This run uses the IHP SG13G2 PDK with a modified .lib file. The gates' delay, capacitance and power values were changed, so the results differ from those of the original IHP SG13G2. The other PDK files (.lef, .gds, wire RC) are unchanged.

### src/rtl/bist_pkg.sv
// Shared types and constants for the BIST fail logger slice.
// Latency: n/a (package only).
// Backpressure: n/a.
// Contents: FSM state encoding, log entry width helper, status bit positions.
package bist_pkg;

    // FSM encoding is visible on state_o, so the values are fixed.
    typedef enum logic [1:0] {
        ST_IDLE     = 2'b00,
        ST_LOGGING  = 2'b01,
        ST_COMPLETE = 2'b10
    } bist_state_t;

    // Bit positions of pass/fail status in the top-level uo_out packing.
    localparam int STATUS_PASS_BIT = 0;
    localparam int STATUS_FAIL_BIT = 1;

    // A log entry is {address, syndrome}.
    function automatic int log_entry_width(input int addr_w, input int data_w);
        return addr_w + data_w;
    endfunction

endpackage

### src/rtl/bist_fail_logger_if.sv
// Compare stream from the BIST engine plus the valid/ready log read port.
// Latency: n/a (signal bundle only).
// Backpressure: compare stream has none; read port is valid/ready.
// Modports: master = BIST engine / tester side, slave = fail logger.
interface bist_fail_logger_if #(
    parameter int ADDR_WIDTH = 4,
    parameter int DATA_WIDTH = 8
);
    logic                  cmp_valid;
    logic [ADDR_WIDTH-1:0] cmp_addr;
    logic [DATA_WIDTH-1:0] cmp_exp;
    logic [DATA_WIDTH-1:0] cmp_act;
    logic                  rd_valid;
    logic                  rd_ready;
    logic [ADDR_WIDTH-1:0] rd_addr;
    logic [DATA_WIDTH-1:0] rd_syndrome;

    modport master (
        output cmp_valid, cmp_addr, cmp_exp, cmp_act, rd_ready,
        input  rd_valid, rd_addr, rd_syndrome
    );

    modport slave (
        input  cmp_valid, cmp_addr, cmp_exp, cmp_act, rd_ready,
        output rd_valid, rd_addr, rd_syndrome
    );
endinterface

### src/rtl/bist_log_fifo.sv
// Small synchronous FIFO holding failure log entries.
// Latency: push visible at dout one cycle later; dout is combinational from head.
// Backpressure: push ignored when full unless popping same cycle; clr wins over push/pop.
// Ports: clk, rst_n, push, pop, clr, din, dout (0 when empty), empty, full.
module bist_log_fifo #(
    parameter int WIDTH = 12,
    parameter int DEPTH = 4
) (
    input  logic             clk,
    input  logic             rst_n,
    input  logic             push,
    input  logic             pop,
    input  logic             clr,
    input  logic [WIDTH-1:0] din,
    output logic [WIDTH-1:0] dout,
    output logic             empty,
    output logic             full
);
    localparam int AW = $clog2(DEPTH);

    // Extra MSB distinguishes full from empty when the index bits match.
    logic [AW:0]      r_wr_ptr;
    logic [AW:0]      r_rd_ptr;
    logic [WIDTH-1:0] r_mem [DEPTH];
    logic             w_do_push;
    logic             w_do_pop;

    assign empty = (r_wr_ptr == r_rd_ptr);
    assign full  = (r_wr_ptr[AW] != r_rd_ptr[AW]) &&
                   (r_wr_ptr[AW-1:0] == r_rd_ptr[AW-1:0]);

    // Full + pop frees the head slot this cycle, so the push may proceed.
    assign w_do_pop  = pop && !empty && !clr;
    assign w_do_push = push && (!full || w_do_pop) && !clr;

    assign dout = empty ? '0 : r_mem[r_rd_ptr[AW-1:0]];

    always_ff @(posedge clk or negedge rst_n) begin
        if (!rst_n) begin
            r_wr_ptr <= '0;
            r_rd_ptr <= '0;
        end else if (clr) begin
            r_wr_ptr <= '0;
            r_rd_ptr <= '0;
        end else begin
            if (w_do_push) r_wr_ptr <= r_wr_ptr + 1'b1;
            if (w_do_pop)  r_rd_ptr <= r_rd_ptr + 1'b1;
        end
    end

    always_ff @(posedge clk) begin
        if (w_do_push) r_mem[r_wr_ptr[AW-1:0]] <= din;
    end

endmodule

### src/rtl/bist_fail_logger.sv
// Logs the first LOG_DEPTH failing BIST compares and counts all failures.
// Latency: failing beat at cycle N -> rd_valid / fail_count update at N+1.
// Backpressure: compare stream never stalls; entries are dropped (overflow) when the log is full.
// Ports: clk, rst_n, bist_start, bist_done, bus (compare + read port), fail_count, overflow, state_o, pass.
module bist_fail_logger
    import bist_pkg::*;
#(
    parameter int ADDR_WIDTH = 4,
    parameter int DATA_WIDTH = 8,
    parameter int LOG_DEPTH  = 4,
    parameter int CNT_WIDTH  = 5
) (
    input  logic                 clk,
    input  logic                 rst_n,
    input  logic                 bist_start,
    input  logic                 bist_done,
    bist_fail_logger_if.slave    bus,
    output logic [CNT_WIDTH-1:0] fail_count,
    output logic                 overflow,
    output logic [1:0]           state_o,
    output logic                 pass
);
    localparam int                   EW      = log_entry_width(ADDR_WIDTH, DATA_WIDTH);
    localparam logic [CNT_WIDTH-1:0] CNT_MAX = '1;

    bist_state_t          r_state;
    logic [CNT_WIDTH-1:0] r_cnt;
    logic                 r_ovf;
    logic                 r_pass;

    logic                 w_fail;
    logic                 w_pop;
    logic                 w_push;
    logic                 w_empty;
    logic                 w_full;
    logic [EW-1:0]        w_din;
    logic [EW-1:0]        w_dout;
    logic [CNT_WIDTH-1:0] w_cnt_nxt;

    // bist_start masks everything else in its cycle, including compares.
    assign w_fail = (r_state == ST_LOGGING) && bus.cmp_valid &&
                    (bus.cmp_exp != bus.cmp_act) && !bist_start;
    assign w_pop  = !w_empty && bus.rd_ready;
    assign w_push = w_fail && (!w_full || w_pop);
    assign w_din  = {bus.cmp_addr, bus.cmp_exp ^ bus.cmp_act};

    assign w_cnt_nxt = (w_fail && (r_cnt != CNT_MAX)) ? r_cnt + 1'b1 : r_cnt;

    bist_log_fifo #(
        .WIDTH (EW),
        .DEPTH (LOG_DEPTH)
    ) u_log_fifo (
        .clk   (clk),
        .rst_n (rst_n),
        .push  (w_push),
        .pop   (w_pop),
        .clr   (bist_start),
        .din   (w_din),
        .dout  (w_dout),
        .empty (w_empty),
        .full  (w_full)
    );

    always_ff @(posedge clk or negedge rst_n) begin
        if (!rst_n) begin
            r_state <= ST_IDLE;
            r_cnt   <= '0;
            r_ovf   <= 1'b0;
            r_pass  <= 1'b0;
        end else if (bist_start) begin
            r_state <= ST_LOGGING;
            r_cnt   <= '0;
            r_ovf   <= 1'b0;
            r_pass  <= 1'b0;
        end else begin
            case (r_state)
                ST_IDLE: begin
                    r_pass <= 1'b0;
                end
                ST_LOGGING: begin
                    r_cnt <= w_cnt_nxt;
                    if (w_fail && w_full && !w_pop) r_ovf <= 1'b1;
                    // A beat arriving with bist_done still counts toward pass.
                    if (bist_done) begin
                        r_state <= ST_COMPLETE;
                        r_pass  <= (w_cnt_nxt == '0);
                    end
                end
                ST_COMPLETE: begin
                    r_pass <= (r_cnt == '0);
                end
                default: begin
                    r_state <= ST_IDLE;
                    r_pass  <= 1'b0;
                end
            endcase
        end
    end

    assign bus.rd_valid    = !w_empty;
    assign bus.rd_addr     = w_dout[EW-1:DATA_WIDTH];
    assign bus.rd_syndrome = w_dout[DATA_WIDTH-1:0];
    assign fail_count      = r_cnt;
    assign overflow        = r_ovf;
    assign state_o         = r_state;
    assign pass            = r_pass;

endmodule

### src/flat_wrapper.sv
// flat-port wrapper written by rule: the top's interface ports become plain ports
module bist_fail_logger_flat import bist_pkg::*;
#(
    parameter int ADDR_WIDTH = 4,
    parameter int DATA_WIDTH = 8,
    parameter int LOG_DEPTH  = 4,
    parameter int CNT_WIDTH  = 5
)
  (clk, rst_n, bist_start, bist_done, fail_count, overflow, state_o, pass, bus_cmp_valid, bus_cmp_addr, bus_cmp_exp, bus_cmp_act, bus_rd_ready, bus_rd_valid, bus_rd_addr, bus_rd_syndrome);
  bist_fail_logger_if #(.ADDR_WIDTH(ADDR_WIDTH), .DATA_WIDTH(DATA_WIDTH)) bus_i ();
  input  logic clk;
  input  logic rst_n;
  input  logic bist_start;
  input  logic bist_done;
  output logic [CNT_WIDTH-1:0] fail_count;
  output logic overflow;
  output logic [1:0] state_o;
  output logic pass;
  input wire logic [$bits(bus_i.cmp_valid)-1:0] bus_cmp_valid;
  input wire logic [$bits(bus_i.cmp_addr)-1:0] bus_cmp_addr;
  input wire logic [$bits(bus_i.cmp_exp)-1:0] bus_cmp_exp;
  input wire logic [$bits(bus_i.cmp_act)-1:0] bus_cmp_act;
  input wire logic [$bits(bus_i.rd_ready)-1:0] bus_rd_ready;
  output wire logic [$bits(bus_i.rd_valid)-1:0] bus_rd_valid;
  output wire logic [$bits(bus_i.rd_addr)-1:0] bus_rd_addr;
  output wire logic [$bits(bus_i.rd_syndrome)-1:0] bus_rd_syndrome;
  assign bus_i.cmp_valid = bus_cmp_valid;
  assign bus_i.cmp_addr = bus_cmp_addr;
  assign bus_i.cmp_exp = bus_cmp_exp;
  assign bus_i.cmp_act = bus_cmp_act;
  assign bus_i.rd_ready = bus_rd_ready;
  assign bus_rd_valid = bus_i.rd_valid;
  assign bus_rd_addr = bus_i.rd_addr;
  assign bus_rd_syndrome = bus_i.rd_syndrome;
  bist_fail_logger #(.ADDR_WIDTH(ADDR_WIDTH), .DATA_WIDTH(DATA_WIDTH), .LOG_DEPTH(LOG_DEPTH), .CNT_WIDTH(CNT_WIDTH)) u_core (.clk(clk), .rst_n(rst_n), .bist_start(bist_start), .bist_done(bist_done), .bus(bus_i), .fail_count(fail_count), .overflow(overflow), .state_o(state_o), .pass(pass));
endmodule
### config.mk
export PLATFORM = ihp-sg13g2
export DESIGN_NAME = bist_fail_logger_flat
export DESIGN_NICKNAME = d
export VERILOG_FILES = /design/src/rtl/bist_pkg.sv /design/src/rtl/bist_fail_logger_if.sv /design/src/rtl/bist_log_fifo.sv /design/src/rtl/bist_fail_logger.sv /design/src/flat_wrapper.sv
export SDC_FILE = /design/constraint.sdc
export NUM_CORES = 1
export LEC_CHECK = 0
export ABC_AREA = 1
export BUFFER_PORTS_ARGS = -buffer_cell sg13g2_buf_2
export CAP_MARGIN = 10
export CORE_MARGIN = 35
export CORE_UTILIZATION = 62
export CTS_CLUSTER_SIZE = 4
export DETAILED_ROUTE_END_ITERATION = 10
export GPL_TIMING_DRIVEN = 0
export LIB_FILES = /design/modified/sg13g2_stdcell_typ_1p20V_25C.lib
export PLACE_DENSITY = 0.87
export SLEW_MARGIN = 20
export SYNTH_ARGS = -nofsm -noshare
export SYNTH_HDL_FRONTEND = slang
export SYNTH_SLANG_ARGS = --single-unit
### constraint.sdc
create_clock -name clk -period 1.7 [get_ports clk]
set_clock_uncertainty 0.15 [all_clocks]
set_input_delay 0.34 -clock clk [delete_from_list [all_inputs] [get_ports clk]]
set_output_delay 0.34 -clock clk [all_outputs]
set_load 0.03 [all_outputs]
### ihp-sg13g2_excerpts/config.mk
# Some lines of ihp-sg13g2/config.mk
# A value set with ?= is a default, which the design's own settings replace.
export DONT_USE_CELLS += \
sg13g2_lgcp_1 \
sg13g2_sighold \
sg13g2_slgcp_1 \
sg13g2_dfrbp_2
export IO_PLACER_V ?= Metal2
export IO_PLACER_H ?= Metal3
export MIN_ROUTING_LAYER    ?= Metal2
export MAX_ROUTING_LAYER    ?= Metal5
### ihp-sg13g2_excerpts/tech.lef
# Some lines of ihp-sg13g2/lef/sg13g2_tech.lef
LAYER Metal2
  TYPE ROUTING ;
  DIRECTION VERTICAL ;
  PITCH 0.48 ;
  WIDTH 0.20 ;
END Metal2
LAYER Metal3
  TYPE ROUTING ;
  DIRECTION HORIZONTAL ;
  PITCH 0.42 ;
  WIDTH 0.20 ;
END Metal3
LAYER Metal4
  TYPE ROUTING ;
  DIRECTION VERTICAL ;
  PITCH 0.48 ;
  WIDTH 0.20 ;
END Metal4
LAYER Metal5
  TYPE ROUTING ;
  DIRECTION HORIZONTAL ;
  PITCH 0.42 ;
  WIDTH 0.20 ;
END Metal5
# Some lines of ihp-sg13g2/lef/sg13g2_stdcell.lef
SITE CoreSite
  CLASS CORE ;
  SIZE 0.48 BY 3.78 ;
END CoreSite
### ihp-sg13g2_excerpts/setRC.tcl
# Some lines of ihp-sg13g2/setRC.tcl
# kohm/um and pF/um, for estimates until the routed wires are extracted.
set_layer_rc -layer Metal2 -resistance 2.53519E-03 -capacitance 1.69121E-04
set_layer_rc -layer Metal3 -resistance 1.54329E-03 -capacitance 1.82832E-04
set_layer_rc -layer Metal4 -resistance 6.31424E-04 -capacitance 1.66454E-04
set_layer_rc -layer Metal5 -resistance 6.84051E-04 -capacitance 8.57431E-05
set_wire_rc -signal -resistance 2.07259E-03 -capacitance 1.73072E-04
set_wire_rc -clock -resistance 2.48603E-03 -capacitance 1.44812E-04
### ihp-sg13g2_excerpts/modified/cells.lib
/* modified .lib: these are not the original PDK's values */
/* An excerpt, not the whole library; the values are the modified ones that the flow read. Cells:
   for some kinds of gate, the type with the most instances after synthesis of the first run. Some
   cells of the worst setup path after layout of the first run are included. Delay tables are given
   for some arcs of that path, cut to the rows and columns near its slews and loads. Where several
   tables fit an arc's edges, the slowest sets its delay; tables that set no delay on this path are
   left out. The other tables are samples, cut to their first index points. Everything else is left
   out. */
/* /design/modified/sg13g2_stdcell_typ_1p20V_25C.lib (modified) */
library (sg13g2_stdcell_typ_1p20V_25C) {
  delay_model : table_lookup;
  capacitive_load_unit (1,pf);
  leakage_power_unit : "1pW";
  time_unit : "1ns";
  voltage_unit : "1V";
  nom_voltage : 1.2;
  power_lut_template (POWER_7x7ds1) {
    variable_1 : input_transition_time;
    variable_2 : total_output_net_capacitance;
  }
  lu_table_template (TIMING_DELAY_7x7ds1) {
    variable_1 : input_net_transition;
    variable_2 : total_output_net_capacitance;
  }
  power_lut_template (passive_POWER_7x1ds1) {
    variable_1 : input_transition_time;
  }
  cell (sg13g2_a21oi_1) {
    area : 9.072;
    cell_leakage_power : 194.611;
    pin (Y) {
      direction : "output";
      function : "!((A1*A2)+B1)";
    }
    pin (A1) {
      direction : "input";
      capacitance : 0.00325503;
    }
    pin (A2) {
      direction : "input";
      capacitance : 0.00329345;
    }
    pin (B1) {
      direction : "input";
      capacitance : 0.00310855;
    }
  }
  cell (sg13g2_a22oi_1) {
    area : 10.8486;
    pin (Y) {
      direction : "output";
      function : "!((A1*A2)+(B1*B2))";
      timing () {
        related_pin : "B2";
        timing_sense : negative_unate;
        timing_type : combinational;
        when : "(A1 * !A2)";
        cell_rise (TIMING_DELAY_7x7ds1) {
          index_1 ("0.0186, 0.0966");
          index_2 ("0.001, 0.0234, 0.039");
          values ( \
            "0.027371, 0.101524, 0.151949", \
            "0.0429622, 0.121326, 0.171947" \
          );
        }
      }
    }
    pin (A1) {
      direction : "input";
      capacitance : 0.0033519;
    }
    pin (A2) {
      direction : "input";
      capacitance : 0.00334335;
    }
    pin (B1) {
      direction : "input";
      capacitance : 0.0032809;
    }
    pin (B2) {
      direction : "input";
      capacitance : 0.00325662;
    }
  }
  cell (sg13g2_and3_1) {
    area : 12.7008;
    cell_leakage_power : 177.461;
    pin (X) {
      direction : "output";
      function : "(A*B*C)";
      timing () {
        related_pin : "A";
        timing_sense : positive_unate;
        timing_type : combinational;
        cell_rise (TIMING_DELAY_7x7ds1) {
          index_1 ("0.0186, 0.0966");
          index_2 ("0.001, 0.0234, 0.039");
          values ( \
            "0.0907994, 0.167163, 0.211566", \
            "0.122917, 0.199796, 0.24449" \
          );
        }
      }
    }
    pin (A) {
      direction : "input";
      capacitance : 0.00286536;
    }
    pin (B) {
      direction : "input";
      capacitance : 0.00284128;
    }
    pin (C) {
      direction : "input";
      capacitance : 0.0028504;
    }
  }
  cell (sg13g2_buf_1) {
    area : 7.2576;
    cell_leakage_power : 112.523;
    pin (X) {
      direction : "output";
      function : "A";
      timing () {
        related_pin : "A";
        timing_sense : positive_unate;
        timing_type : combinational;
        cell_rise (TIMING_DELAY_7x7ds1) {
          index_1 ("0.0186, 0.0966");
          index_2 ("0.001, 0.0234, 0.039");
          values ( \
            "0.0372757, 0.0864863, 0.119168", \
            "0.0622307, 0.111921, 0.144656" \
          );
        }
      }
    }
    pin (A) {
      direction : "input";
      capacitance : 0.00228602;
    }
  }
  cell (sg13g2_buf_2) {
    area : 9.072;
    pin (X) {
      direction : "output";
      function : "A";
      timing () {
        related_pin : "A";
        timing_sense : positive_unate;
        timing_type : combinational;
        cell_rise (TIMING_DELAY_7x7ds1) {
          index_1 ("0.0186, 0.0966, 0.174");
          index_2 ("0.001, 0.0468, 0.078");
          values ( \
            "0.0420512, 0.0946515, 0.127475", \
            "0.0701313, 0.123542, 0.15633", \
            "0.0882998, 0.142822, 0.17566" \
          );
        }
        cell_fall (TIMING_DELAY_7x7ds1) {
          index_1 ("0.0186, 0.0966, 0.174");
          index_2 ("0.001, 0.0468, 0.078");
          values ( \
            "0.0457858, 0.091926, 0.11828", \
            "0.0729965, 0.120112, 0.146529", \
            "0.0908865, 0.13943, 0.165962" \
          );
        }
      }
    }
    pin (A) {
      direction : "input";
      capacitance : 0.00264545;
    }
  }
  cell (sg13g2_dfrbpq_1) {
    area : 48.9888;
    cell_leakage_power : 883.193;
    pin (Q) {
      direction : "output";
      function : "IQ";
      timing () {
        related_pin : "CLK";
        timing_sense : non_unate;
        timing_type : rising_edge;
        cell_rise (TIMING_DELAY_7x7ds1) {
          index_1 ("0.0186, 0.0966, 0.174");
          index_2 ("0.001, 0.0234");
          values ( \
            "0.162564, 0.230418", \
            "0.201638, 0.27009", \
            "0.228334, 0.29666" \
          );
        }
      }
    }
    pin (CLK) {
      direction : "input";
      capacitance : 0.0025758;
      internal_power () {
        rise_power (passive_POWER_7x1ds1) {
          index_1 ("0.0186, 0.0966");
          values ( \
            "0.00718042, 0.00692933" \
          );
        }
      }
    }
    pin (D) {
      direction : "input";
      capacitance : 0.00132025;
    }
    pin (RESET_B) {
      direction : "input";
      capacitance : 0.00473059;
    }
    ff (IQ,IQN) {
      clear : "RESET_B'";
      clocked_on : "CLK";
      next_state : "D";
    }
  }
  cell (sg13g2_inv_1) {
    area : 5.4432;
    cell_leakage_power : 108.366;
    pin (Y) {
      direction : "output";
      function : "!(A)";
      timing () {
        related_pin : "A";
        timing_sense : negative_unate;
        timing_type : combinational;
        cell_rise (TIMING_DELAY_7x7ds1) {
          index_1 ("0.0186, 0.0966");
          index_2 ("0.001, 0.0234, 0.039");
          values ( \
            "0.0180969, 0.0747093, 0.112761", \
            "0.0350534, 0.112094, 0.151661" \
          );
        }
      }
    }
    pin (A) {
      direction : "input";
      capacitance : 0.00326889;
    }
  }
  cell (sg13g2_mux2_1) {
    area : 18.144;
    cell_leakage_power : 335.021;
    pin (X) {
      direction : "output";
      function : "(!S*A0)+(S*A1)";
      timing () {
        related_pin : "A0";
        timing_sense : positive_unate;
        timing_type : combinational;
        cell_rise (TIMING_DELAY_7x7ds1) {
          index_1 ("0.0186, 0.0966");
          index_2 ("0.001, 0.0234, 0.039");
          values ( \
            "0.0606548, 0.114873, 0.148953", \
            "0.08792, 0.142394, 0.176548" \
          );
        }
      }
    }
    pin (A0) {
      direction : "input";
      capacitance : 0.00230786;
    }
    pin (A1) {
      direction : "input";
      capacitance : 0.00239423;
    }
    pin (S) {
      direction : "input";
      capacitance : 0.00419176;
    }
  }
  cell (sg13g2_nand2_1) {
    area : 7.2576;
    cell_leakage_power : 90.9951;
    pin (Y) {
      direction : "output";
      function : "!(A*B)";
      timing () {
        related_pin : "A";
        timing_sense : negative_unate;
        timing_type : combinational;
        cell_rise (TIMING_DELAY_7x7ds1) {
          index_1 ("0.0186, 0.0966, 0.174");
          index_2 ("0.001, 0.0234");
          values ( \
            "0.0149939, 0.0573278", \
            "0.0288457, 0.0854786", \
            "0.0357583, 0.107783" \
          );
        }
      }
      internal_power () {
        related_pin : "B";
        rise_power (POWER_7x7ds1) {
          index_1 ("0.0186, 0.0966");
          index_2 ("0.001, 0.0234");
          values ( \
            "0.00182224, 0.00196007", \
            "0.00167973, 0.0018329" \
          );
        }
      }
    }
    pin (A) {
      direction : "input";
      capacitance : 0.00225103;
    }
    pin (B) {
      direction : "input";
      capacitance : 0.00232293;
    }
  }
  cell (sg13g2_nor2_1) {
    area : 7.2576;
    cell_leakage_power : 97.0205;
    pin (Y) {
      direction : "output";
      function : "!(A+B)";
      timing () {
        related_pin : "A";
        timing_sense : negative_unate;
        timing_type : combinational;
        cell_fall (TIMING_DELAY_7x7ds1) {
          index_1 ("0.0186, 0.0966");
          index_2 ("0.001, 0.0234");
          values ( \
            "0.0181058, 0.0551948", \
            "0.0370344, 0.0887378" \
          );
        }
      }
    }
    pin (A) {
      direction : "input";
      capacitance : 0.00288865;
    }
    pin (B) {
      direction : "input";
      capacitance : 0.00277311;
    }
  }
  cell (sg13g2_o21ai_1) {
    area : 9.072;
    cell_leakage_power : 106.378;
    pin (Y) {
      direction : "output";
      function : "!((A1+A2)*B1)";
      timing () {
        related_pin : "A1";
        timing_sense : negative_unate;
        timing_type : combinational;
        cell_fall (TIMING_DELAY_7x7ds1) {
          index_1 ("0.0186, 0.0966");
          index_2 ("0.001, 0.0234");
          values ( \
            "0.0296593, 0.0904858", \
            "0.0468558, 0.112995" \
          );
        }
      }
      internal_power () {
        related_pin : "B1";
        rise_power (POWER_7x7ds1) {
          index_1 ("0.0186, 0.0966, 0.174");
          index_2 ("0.001, 0.0234, 0.039");
          values ( \
            "0.0012083, 0.00157471, 0.00156927", \
            "0.00109887, 0.00140631, 0.00143412", \
            "0.00120466, 0.00130311, 0.00140039" \
          );
        }
      }
    }
    pin (A1) {
      direction : "input";
      capacitance : 0.00397843;
    }
    pin (A2) {
      direction : "input";
      capacitance : 0.00394191;
    }
    pin (B1) {
      direction : "input";
      capacitance : 0.00378736;
    }
  }
  cell (sg13g2_tiehi) {
    area : 7.2576;
    cell_leakage_power : 63.8727;
    pin (L_HI) {
      direction : "output";
      function : "1";
    }
  }
  cell (sg13g2_xor2_1) {
    area : 14.5152;
    cell_leakage_power : 205.147;
    pin (X) {
      direction : "output";
      function : "(A^B)";
      timing () {
        related_pin : "A";
        timing_sense : non_unate;
        timing_type : combinational;
        cell_rise (TIMING_DELAY_7x7ds1) {
          index_1 ("0.0186, 0.0966, 0.174");
          index_2 ("0.001, 0.0234, 0.039");
          values ( \
            "0.0587262, 0.190667, 0.281033", \
            "0.0873396, 0.223767, 0.314427", \
            "0.10485, 0.25163, 0.343049" \
          );
        }
      }
    }
    pin (A) {
      direction : "input";
      capacitance : 0.00540055;
    }
    pin (B) {
      direction : "input";
      capacitance : 0.00482747;
    }
  }
}
# results with the modified .lib
After elaboration in Yosys (flattened, before gate mapping)
Memories as Yosys holds them, arrays and structs flattened.
Index checks and enable logic that the tools add are counted.
- $add $sub $neg: 3
- multipliers: 0
- divide/modulo/power cells: 0
- magnitude comparators: 0
- equal/unequal tests: 9
- shifts and indexed selects: 0
- muxes and demuxes: 19
- bitwise operators: 1
- reductions and logical operators: 29
- operators with widths (cell ; number):
    $mux 5 ; 3
    $logic_and 1x1->1 ; 13
    $mux 12 ; 1
    $mux 3 ; 4
    $logic_not 5->1 ; 2
    $ne 8x8->1 ; 1
    $reduce_bool 2->1 ; 4
    $xor 8x8->8 ; 1
    $mux 1 ; 7
    $add 3x1->3 const B ; 2
    $add 5x1->5 const B ; 1
    $ne 5x5->1 const B ; 1
    $logic_not 1->1 ; 4
    $mux 2 ; 2
    $pmux 2 s2 ; 1
    $reduce_and 2->1 ; 2
    $eq 3x3->1 ; 1
    $ne 3x3->1 const B ; 1
    $eq 2x1->1 const B ; 1
    $eq 2x2->1 ; 1
    $eq 2x2->1 const B ; 1
    $logic_not 2->1 ; 1
    $logic_or 1x1->1 ; 2
    $ne 2x1->1 const B ; 1
    other kinds (3) ; 3
- flip-flop bits (word level): 15
- latch bits: 0
- RAM bits: 48
- ROM bits: 0
- output and inout port bits: 22
- memories: 1
- memories (memory ; words ; bits a word ; read ports ; clocked after Yosys merged registers in ; write ports ; RTL line ; RTL):
    u_core.u_log_fifo.r_mem ; 4 ; 12 ; 1 ; 0 ; 1 ; bist_log_fifo.sv:24 ; logic [WIDTH-1:0] r_mem [DEPTH];

Longest topological paths before layout
Gate-level depths: netlist of the first run.
- depth in word-level cells: 10
- mapped depth: 13
- mapped depth without buffers: 13

Cells and area by module
Synthesis of the first run repeated with hierarchy kept, for this count alone.
- cell total of the unflattened synthesis: 468
- area total of the unflattened synthesis: 6580.4 um2
- by module, submodules not included (module ; instances ; cells an instance ; area each (um2)):
    bist_log_fifo ; 1 ; 355 ; 5312.1
    bist_fail_logger ; 1 ; 113 ; 1268.3

Least setup slack after synthesis of the first run
No wires, ideal clock.
- kind: flip-flop to output port
- start: register u_core.u_log_fifo.r_wr_ptr[0]
- end: output bus_rd_addr[0]
- data arrival time: 0.702 ns
- required time: 1.210 ns
- setup slack: 0.508 ns
- stages on the path, launching flop included: 5
- cells stage by stage: dfrbpq_1 xor2_1 nor3_2 buf_1 nor2_1
- longest elaborated chain between the ends: 2
- RTL lines (item ; RTL line ; RTL):
    from (decl) ; bist_log_fifo.sv:22 ; logic [AW:0] r_wr_ptr;
    from (signal assigned) ; bist_log_fifo.sv:46 ; if (w_do_push) r_wr_ptr <= r_wr_ptr + 1'b1;
    $eq 3x3->1 ; bist_log_fifo.sv:28 ; assign empty = (r_wr_ptr == r_rd_ptr);
    $mux 12 ; bist_log_fifo.sv:36 ; assign dout = empty ? '0 : r_mem[r_rd_ptr[AW-1:0]];
    to (decl) ; flat_wrapper.sv:25 ; output wire logic [$bits(bus_i.rd_addr)-1:0] bus_rd_addr;
Every way passes these cells.

Final worst setup path of the first run
- start: register u_core.u_log_fifo.r_rd_ptr[0]
- end: output bus_rd_syndrome[2]
- longest elaborated chain between the ends: 2
- elaborated cells on any way between the ends: 3
- those cells by class: 1 x eq/ne; 1 x mux; 1 x memory
- RTL lines (item ; RTL line ; RTL):
    from (decl) ; bist_log_fifo.sv:23 ; logic [AW:0] r_rd_ptr;
    from (signal assigned) ; bist_log_fifo.sv:47 ; if (w_do_pop) r_rd_ptr <= r_rd_ptr + 1'b1;
    $mem_v2 4x12 or $eq 3x3->1 (tied branches) ; n/a ;
    $mux 12 (*) ; bist_log_fifo.sv:36 ;
    to (decl) ; flat_wrapper.sv:26 ; output wire logic [$bits(bus_i.rd_syndrome)-1:0] bus_rd_syndrome;
Every way passes the cells marked *; elsewhere a longest branch is shown, timed or not.

Use of the excerpt's cells after synthesis of the first run
- cells by type (cell type ; number ; area (um2)):
    nand2_1 ; 72 ; 522.5
    dfrbpq_1 ; 63 ; 3086.3
    inv_1 ; 57 ; 310.3
    o21ai_1 ; 55 ; 499.0
    nor2_1 ; 39 ; 283.0
    a21oi_1 ; 31 ; 281.2
    a22oi_1 ; 8 ; 86.8
    buf_1 ; 8 ; 58.1
    mux2_1 ; 4 ; 72.6
    xor2_1 ; 3 ; 43.5
    buf_2 ; 2 ; 18.1
    and3_1 ; 1 ; 12.7
    tiehi ; 1 ; 7.3
    types not in the excerpt (14) ; 63 ; 700.4
    total ; 407 ; 5981.8

Worst setup path after layout of the first run, arc by arc
Extracted parasitics: loads include the wires, and delays are computed at the effective capacitance, not at the whole load.
- kind: flip-flop to output port
- launch clock arrival: 0.2375 ns
- arcs (cell type ; timing arc ; transitions ; input wire delay (ns) ; input transition (ns) ; load (pF) ; arc delay (ns) ; arrival at the output (ns)):
    dfrbpq_1 ; CLK -> Q ; rise -> rise ; 0.0000 ; 0.0212 ; 0.0188 ; 0.2178 ; 0.4552
    buf_1 ; A -> X ; rise -> rise ; 0.0002 ; 0.0874 ; 0.0190 ; 0.0992 ; 0.5546
    buf_2 ; A -> X ; rise -> rise ; 0.0001 ; 0.0642 ; 0.0494 ; 0.1138 ; 0.6686
    buf_1 ; A -> X ; rise -> rise ; 0.0006 ; 0.0805 ; 0.0228 ; 0.1050 ; 0.7742
    buf_4 ; A -> X ; rise -> rise ; 0.0002 ; 0.0749 ; 0.0542 ; 0.1079 ; 0.8823
    o21ai_1 ; A1 -> Y ; rise -> fall ; 0.0014 ; 0.0522 ; 0.0062 ; 0.0516 ; 0.9353
    a22oi_1 ; B2 -> Y ; fall -> rise ; 0.0000 ; 0.0363 ; 0.0079 ; 0.0541 ; 0.9895
    nor2_1 ; A -> Y ; rise -> fall ; 0.0001 ; 0.0656 ; 0.0070 ; 0.0417 ; 1.0313
    buf_2 ; A -> X ; fall -> fall ; 0.0001 ; 0.0284 ; 0.0338 ; 0.0817 ; 1.1131
- data arrival time: 1.1139 ns
- required time: 1.2100 ns
- setup slack: 0.0961 ns

# results with the modified .lib
==> out/summary.txt, run 1 <==
Crit path DAT = 1.11 ns
Vias in the first global route = 2,987
Placer Congestion = 0.4972
Outcome = finished with violations
DRC viols = 0
R2R cell count = 8
Share of cells above drive strength 1 = 19.48%
Crit path required time = 1.21 ns
Critical path class = flop to output pin
Metal4 routed WL = 792 µm
Core area = 9253 µm²
Worst hold path type = input pin to flop
Row Count = 25
Distinct cells, synth = 27
Tot GR Track Use = 6.440%
CP startpoint kind = flop
IO Port Bufs = 47
CTS tree = built
Final min period = 1.604 ns
RSZ-0062 raised after global routing = false
Fmax = 623.5 MHz
DIE HEIGHT = 168.2 µm
Iteration count of the initial detailed-routing pass = 4
Period utilization = 94.35%
Commonest non-fill, non-tap cell in the layout = nand2_1
CTS Sinks = 63
Synthesized area = 5982 µm²
Worst setup endpoint = bus_rd_syndrome[2]
Ys Warns = 1
Leak pwr = 209.8 nW
Post-Syn Instances = 407
Initial antenna violation count = 0
First-pass GRT wire length = 20,490 µm
Setup slack after layout = 0.09607 ns
HPWL Detailed = 10,440 µm
Reg-to-reg critical path startpoint = u_core.u_log_fifo.r_wr_ptr[0]
Worst Path Max Fanout = 8
Die extent in x = 168.2 µm
Wl on Metal2 = 7192 µm
DR iter-0 viols = 214
Pwr Density = 412.1 nW/µm²
Synth Register Bits = 63
P&R area growth vs syn = 22.26%
Detailed Route WL = 13,450 µm
N_diodes = 0
Overflow after GRT = 0
Root Buffer = buf_4
Tot Pwr = 3.014 mW
Total CTS buffers = 17
Most frequent cells in the layout = nand2_1, dfrbpq_1, inv_1
Clock-pin slew on the worst setup and hold paths = 0.02 ns
Net count, final = 566
# IOs = 48
Max-fanout violation count = 1
Failing checks = fanout limit
R2r setup slk = 0.31 ns
Fillers = 378
Final setup TNS = 0 ns
CP endpoint kind = output pin
CTS H-tree depth = 4
Post-route ant nets = 0
Crit path from = u_core.u_log_fifo.r_rd_ptr[0]
Deepest clock path buffer count = 2
VDD IR max = 3.606 mV
Routed len/inst = 24.96 µm
Fin. max-slew vios = 0
Syn avg cell area = 14.70 µm²
Vias per cell = 5.716
Final Setup Violations = 0
Post-synthesis sequential area ratio = 51.59%
Wire length on Metal3 = 5454 µm
Die ar. = 28,300 µm²
R2R Path End = u_core.u_log_fifo.r_mem[0][8]
Max-cap violations = 0
Worst slew margin = 90.86%
Final hold violations = 0
Initial Utilization = 64.65%
Worst Max-Slew Pin Slew = 0.2291 ns
DR vias = 3,081
N_taps = 0
Largest net degree at the start of global routing = 17
Clock latency on the worst-skew pair = 0.24 ns
WHS Path Cells = 3
Setup WS pre-CTS = 0.1629 ns
-- flip-flops by register name, indices dropped and copies added (netlist names) --
register	cells
u_core.state_o	2
u_core.u_log_fifo.r_rd_ptr	3
u_core.pass	1
u_core.u_log_fifo.r_wr_ptr	3
u_core.u_log_fifo.r_mem	48
u_core.overflow	1
u_core.fail_count	5
-- where the power goes --
part	switching [mW]	internal, mW	total, mW
logic	0.382	0.167	0.549
registers	0.0652	1.49	1.55
clock network	0.384	0.527	0.911
-- synthesized netlist by cell type (all sizes together) --
master / n / area, µm²
nand2: 85 / 664.1
dfrbpq: 63 / 3086
inv: 61 / 339.3
o21ai: 55 / 499.0
nor2: 42 / 315.7
a21oi: 32 / 295.7
buf: 16 / 199.6
nand2b: 16 / 150.6
nor3: 9 / 103.4
a22oi: 8 / 86.79
nand3: 5 / 45.36
mux2: 4 / 72.58
nand4: 3 / 32.66
xor2: 3 / 43.55
nor2b: 2 / 18.14
and2: 1 / 9.072
and3: 1 / 12.70
tiehi: 1 / 7.258
-- final cells by class --
cell class / count / area (µm²) / area share [%]
buffer: 16 / 199.6 / 2.729
clock buffer: 18 / 401.0 / 5.483
inverter: 61 / 339.3 / 4.639
multi-input combinational: 266 / 2350 / 32.13
sequential: 63 / 3092 / 42.27
tie: 48 / 348.4 / 4.763
timing repair buffer: 67 / 584.2 / 7.988
-- worst min-delay path by stage --
stage               slack [ns]                       endpoint                           from
global route               0.1              u_core.state_o[1]                      bist_done
CTS                       0.09              u_core.state_o[1]                      bist_done
finish                    0.10              u_core.state_o[1]                      bist_done
detailed placement        0.10  u_core.u_log_fifo.r_mem[3][2]  u_core.u_log_fifo.r_mem[3][2]
global placement           0.1  u_core.u_log_fifo.r_mem[3][3]  u_core.u_log_fifo.r_mem[3][3]
floorplan                 0.09  u_core.u_log_fifo.r_mem[3][4]  u_core.u_log_fifo.r_mem[3][4]
-- stage by stage --
step	std cells	utilization, %	area (µm²)	hold slack [ns]
final	539	79.04	7314	0.1047
after global routing	539	79.04	7314	0.09949
after CTS	537	78.73	7285	0.09482
after detailed placement	519	74.35	6880	0.1020
after global placement	501	72.94	6750	0.09913
after floorplan	454	-	6323	0.09151
-- worst max-delay path, cell delays in order, from the launching register on --
cell and delay (ns):
dfrbpq_1 0.22, buf_1 0.10, buf_2 0.11, buf_1 0.11
buf_4 0.11, o21ai_1 0.05, a22oi_1 0.05, nor2_1 0.04
buf_2 0.08
-- cells by family (layout without fill, tap and decap cells) --
group	count (synthesis)	after routing	share of synthesized area, %
and+or+nand+nor	164	164	22.60
xor gates and xnor gates	3	3	0.7280
AOI/OAI and AO/OA	95	95	14.74
DFF	63	63	51.59
other	1	48	0.1213
buffers and inverters	77	162	9.009
muxes	4	4	1.213
-- layer usage --
metal	global-route usage, %	share of wire (%)	vias to the layer above
Metal2	17.28	53	1379
Metal5	0	0.10	-
Metal4	0	5.9	2
Metal3	9.326	41	137
Metal1	-	-	1563
-- what timing repair did --
action,in CTS,in global routing
setup buffers,0,2
gates resized for setup,2,6
cloned,0,0
pin swaps,0,1
hold buffers,0,0
endpoints found under the setup margin,11,12
Power figures use the tool's default switching activity.
==> run 2: changes to the inputs <==
Settings changed: PLACE_DENSITY 0.87 to default, PLACE_DENSITY_LB_ADDON from default to 0.25.
# results with the modified .lib
==> run 2 against run 1 <==
  * The run still ends with fanout limit unresolved
  * Hold slack lost 0.011 ns
  * Clock-buffer cell count did not move
  * Routed wire length is 1.1% lower
  * Critical endpoint is now bus_rd_valid
  * Largest power group unchanged
==> out/summary.txt, run 2 (synthesis gave the netlist of run 1 again) <==
Area taken by multi-input logic gates = 2350 µm²
NetSw = 0.8408 mW
Iteration count of the initial detailed-routing pass = 4
Max-cap violations = 0
Worst hold path type = input pin to flop
DR vias = 3,060
Wire length on Metal3 = 5435 µm
Largest net degree at the start of global routing = 17
Pwr Density = 413.5 nW/µm²
Vias per cell = 5.667
# IOs = 48
Cells after DPL = 519
Root Buffer = buf_4
Row Count = 25
Fmax = 613.4 MHz
Core area = 9253 µm²
Fin cells = 540
Vias in the first global route = 2,991
Fin. max-slew vios = 0
Total CTS buffers = 17
Post-route ant nets = 0
DIE HEIGHT = 168.2 µm
Clock power frac = 30.6%
Crit path required time = 1.21 ns
Initial Utilization = 64.65%
CTS H-tree depth = 4
Sw Share = 27.81%
First-pass GRT wire length = 20,390 µm
Tot GR Track Use = 6.399%
N_taps = 0
DR iter-0 viols = 141
Largest register FFs = 48
Failing checks = fanout limit
Routed len/inst = 24.64 µm
FF+latch area = 3088 µm²
Seq pwr share = 51.3%
Outcome = finished with violations
Commonest non-fill, non-tap cell in the layout = nand2_1
Die ar. = 28,300 µm²
Period utilization = 95.89%
Internal power = 2.183 mW
Fillers = 412
P&R area growth vs syn = 22.23%
Clock-pin slew on the worst setup and hold paths = 0.02 ns
Hold-fix buffers, CTS = 0
CTS tree = built
Max-fanout violation count = 1
Combinational share of power = 18.1%
Wl on Metal2 = 7156 µm
Final min period = 1.630 ns
Share of cells above drive strength 1 = 19.07%
Die extent in x = 168.2 µm
Worst slew margin = 90.78%
Deepest clock path buffer count = 2
N_diodes = 0
CP startpoint kind = flop
HPWL Detailed = 10,480 µm
Clock latency on the worst-skew pair = 0.24 ns
Detailed Route WL = 13,300 µm
VDD IR max = 5.506 mV
Metal4 routed WL = 694 µm
CP endpoint kind = output pin
Worst Max-Slew Pin Slew = 0.2313 ns
Net count, final = 567
Final hold violations = 0
CTS Sinks = 63
Crit path DAT = 1.14 ns
Cell area after layout = 7312 µm²
Most frequent cells in the layout = nand2_1, dfrbpq_1, inv_1
DRC viols = 0
Critical path class = flop to output pin
Worst Path Max Fanout = 8
Cell area after placement = 6880 µm²
Initial antenna violation count = 0
Leak pwr = 204.3 nW
Final Setup Violations = 0
Placer Congestion = 0.4832
Overflow after GRT = 0
IO Port Bufs = 47
run 2: cell type report:
class                           count  share of cell area, %
Sequential cell                    63                  42.23
Multi-Input combinational cell    266                  32.13
Timing Repair Buffer               68                  8.015
Clock buffer                       18                  5.484
Tie cell                           48                  4.764
Inverter                           61                  4.640
Buffer                             16                  2.730
run 2: final timing paths:
check                                         startpoint                             to  slack [ns]  cells after the start
min in group asynchronous                          rst_n           u_core.fail_count[0]        0.28                      2
setup reg to reg           u_core.u_log_fifo.r_wr_ptr[0]  u_core.u_log_fifo.r_mem[0][6]        0.23                      8
max in group asynchronous                          rst_n              u_core.state_o[0]        0.92                      3
hold reg to reg            u_core.u_log_fifo.r_mem[3][6]  u_core.u_log_fifo.r_mem[3][6]        0.11                      2
hold / removal                                 bist_done              u_core.state_o[1]        0.09                      3
setup / recovery           u_core.u_log_fifo.r_wr_ptr[1]                   bus_rd_valid        0.07                      6
run 2: power groups by stage:
| stage | registers, mW | logic [mW] | clock network (mW) |
|---|---|---|---|
| final | 1.55 | 0.548 | 0.926 |
| after CTS | 1.55 | 0.541 | 0.934 |
| after floorplan | 1.54 | 0.345 | 0 |
| after global placement | 1.55 | 0.495 | 0 |
| after detailed placement | 1.56 | 0.534 | 0 |
| after global routing | 1.56 | 0.616 | 0.986 |
run 2: critical path: stages (launching register included):
cell and delay [ns]:
dfrbpq_1 0.26, xor2_1 0.15, nor3_2 0.13, buf_1 0.11
buf_2 0.12, inv_1 0.04, buf_2 0.08
run 2: routing by layer:
layer   share of wire (%)  track usage (%)
Metal2                 54            16.65
Metal3                 41            9.681
Metal4                5.2                0
Metal5               0.11                0
run 2: repair_timing:
| item | CTS | global route |
|---|---|---|
| gates resized for setup | 2 | 3 |
| endpoints found under the hold margin | 0 | 0 |
| pin swaps | 0 | 1 |
| endpoints found under the setup margin | 8 | 11 |
| cloned | 0 | 0 |
| setup buffers | 0 | 3 |
run 2: metrics by stage:
step	setup WS, ns	power [mW]	TNS (ns)	utilization [%]	hold slack [ns]
floorplan	0.5076	1.889	0	-	0.09151
global placement	0.2763	2.044	0	72.94	0.09925
detailed placement	0.1473	2.090	0	74.35	0.1037
CTS	0.02710	3.024	0	78.73	0.08147
global route	-0.009825	3.163	-0.03460	79.02	0.08218
finish	0.06982	3.024	0	79.02	0.09337
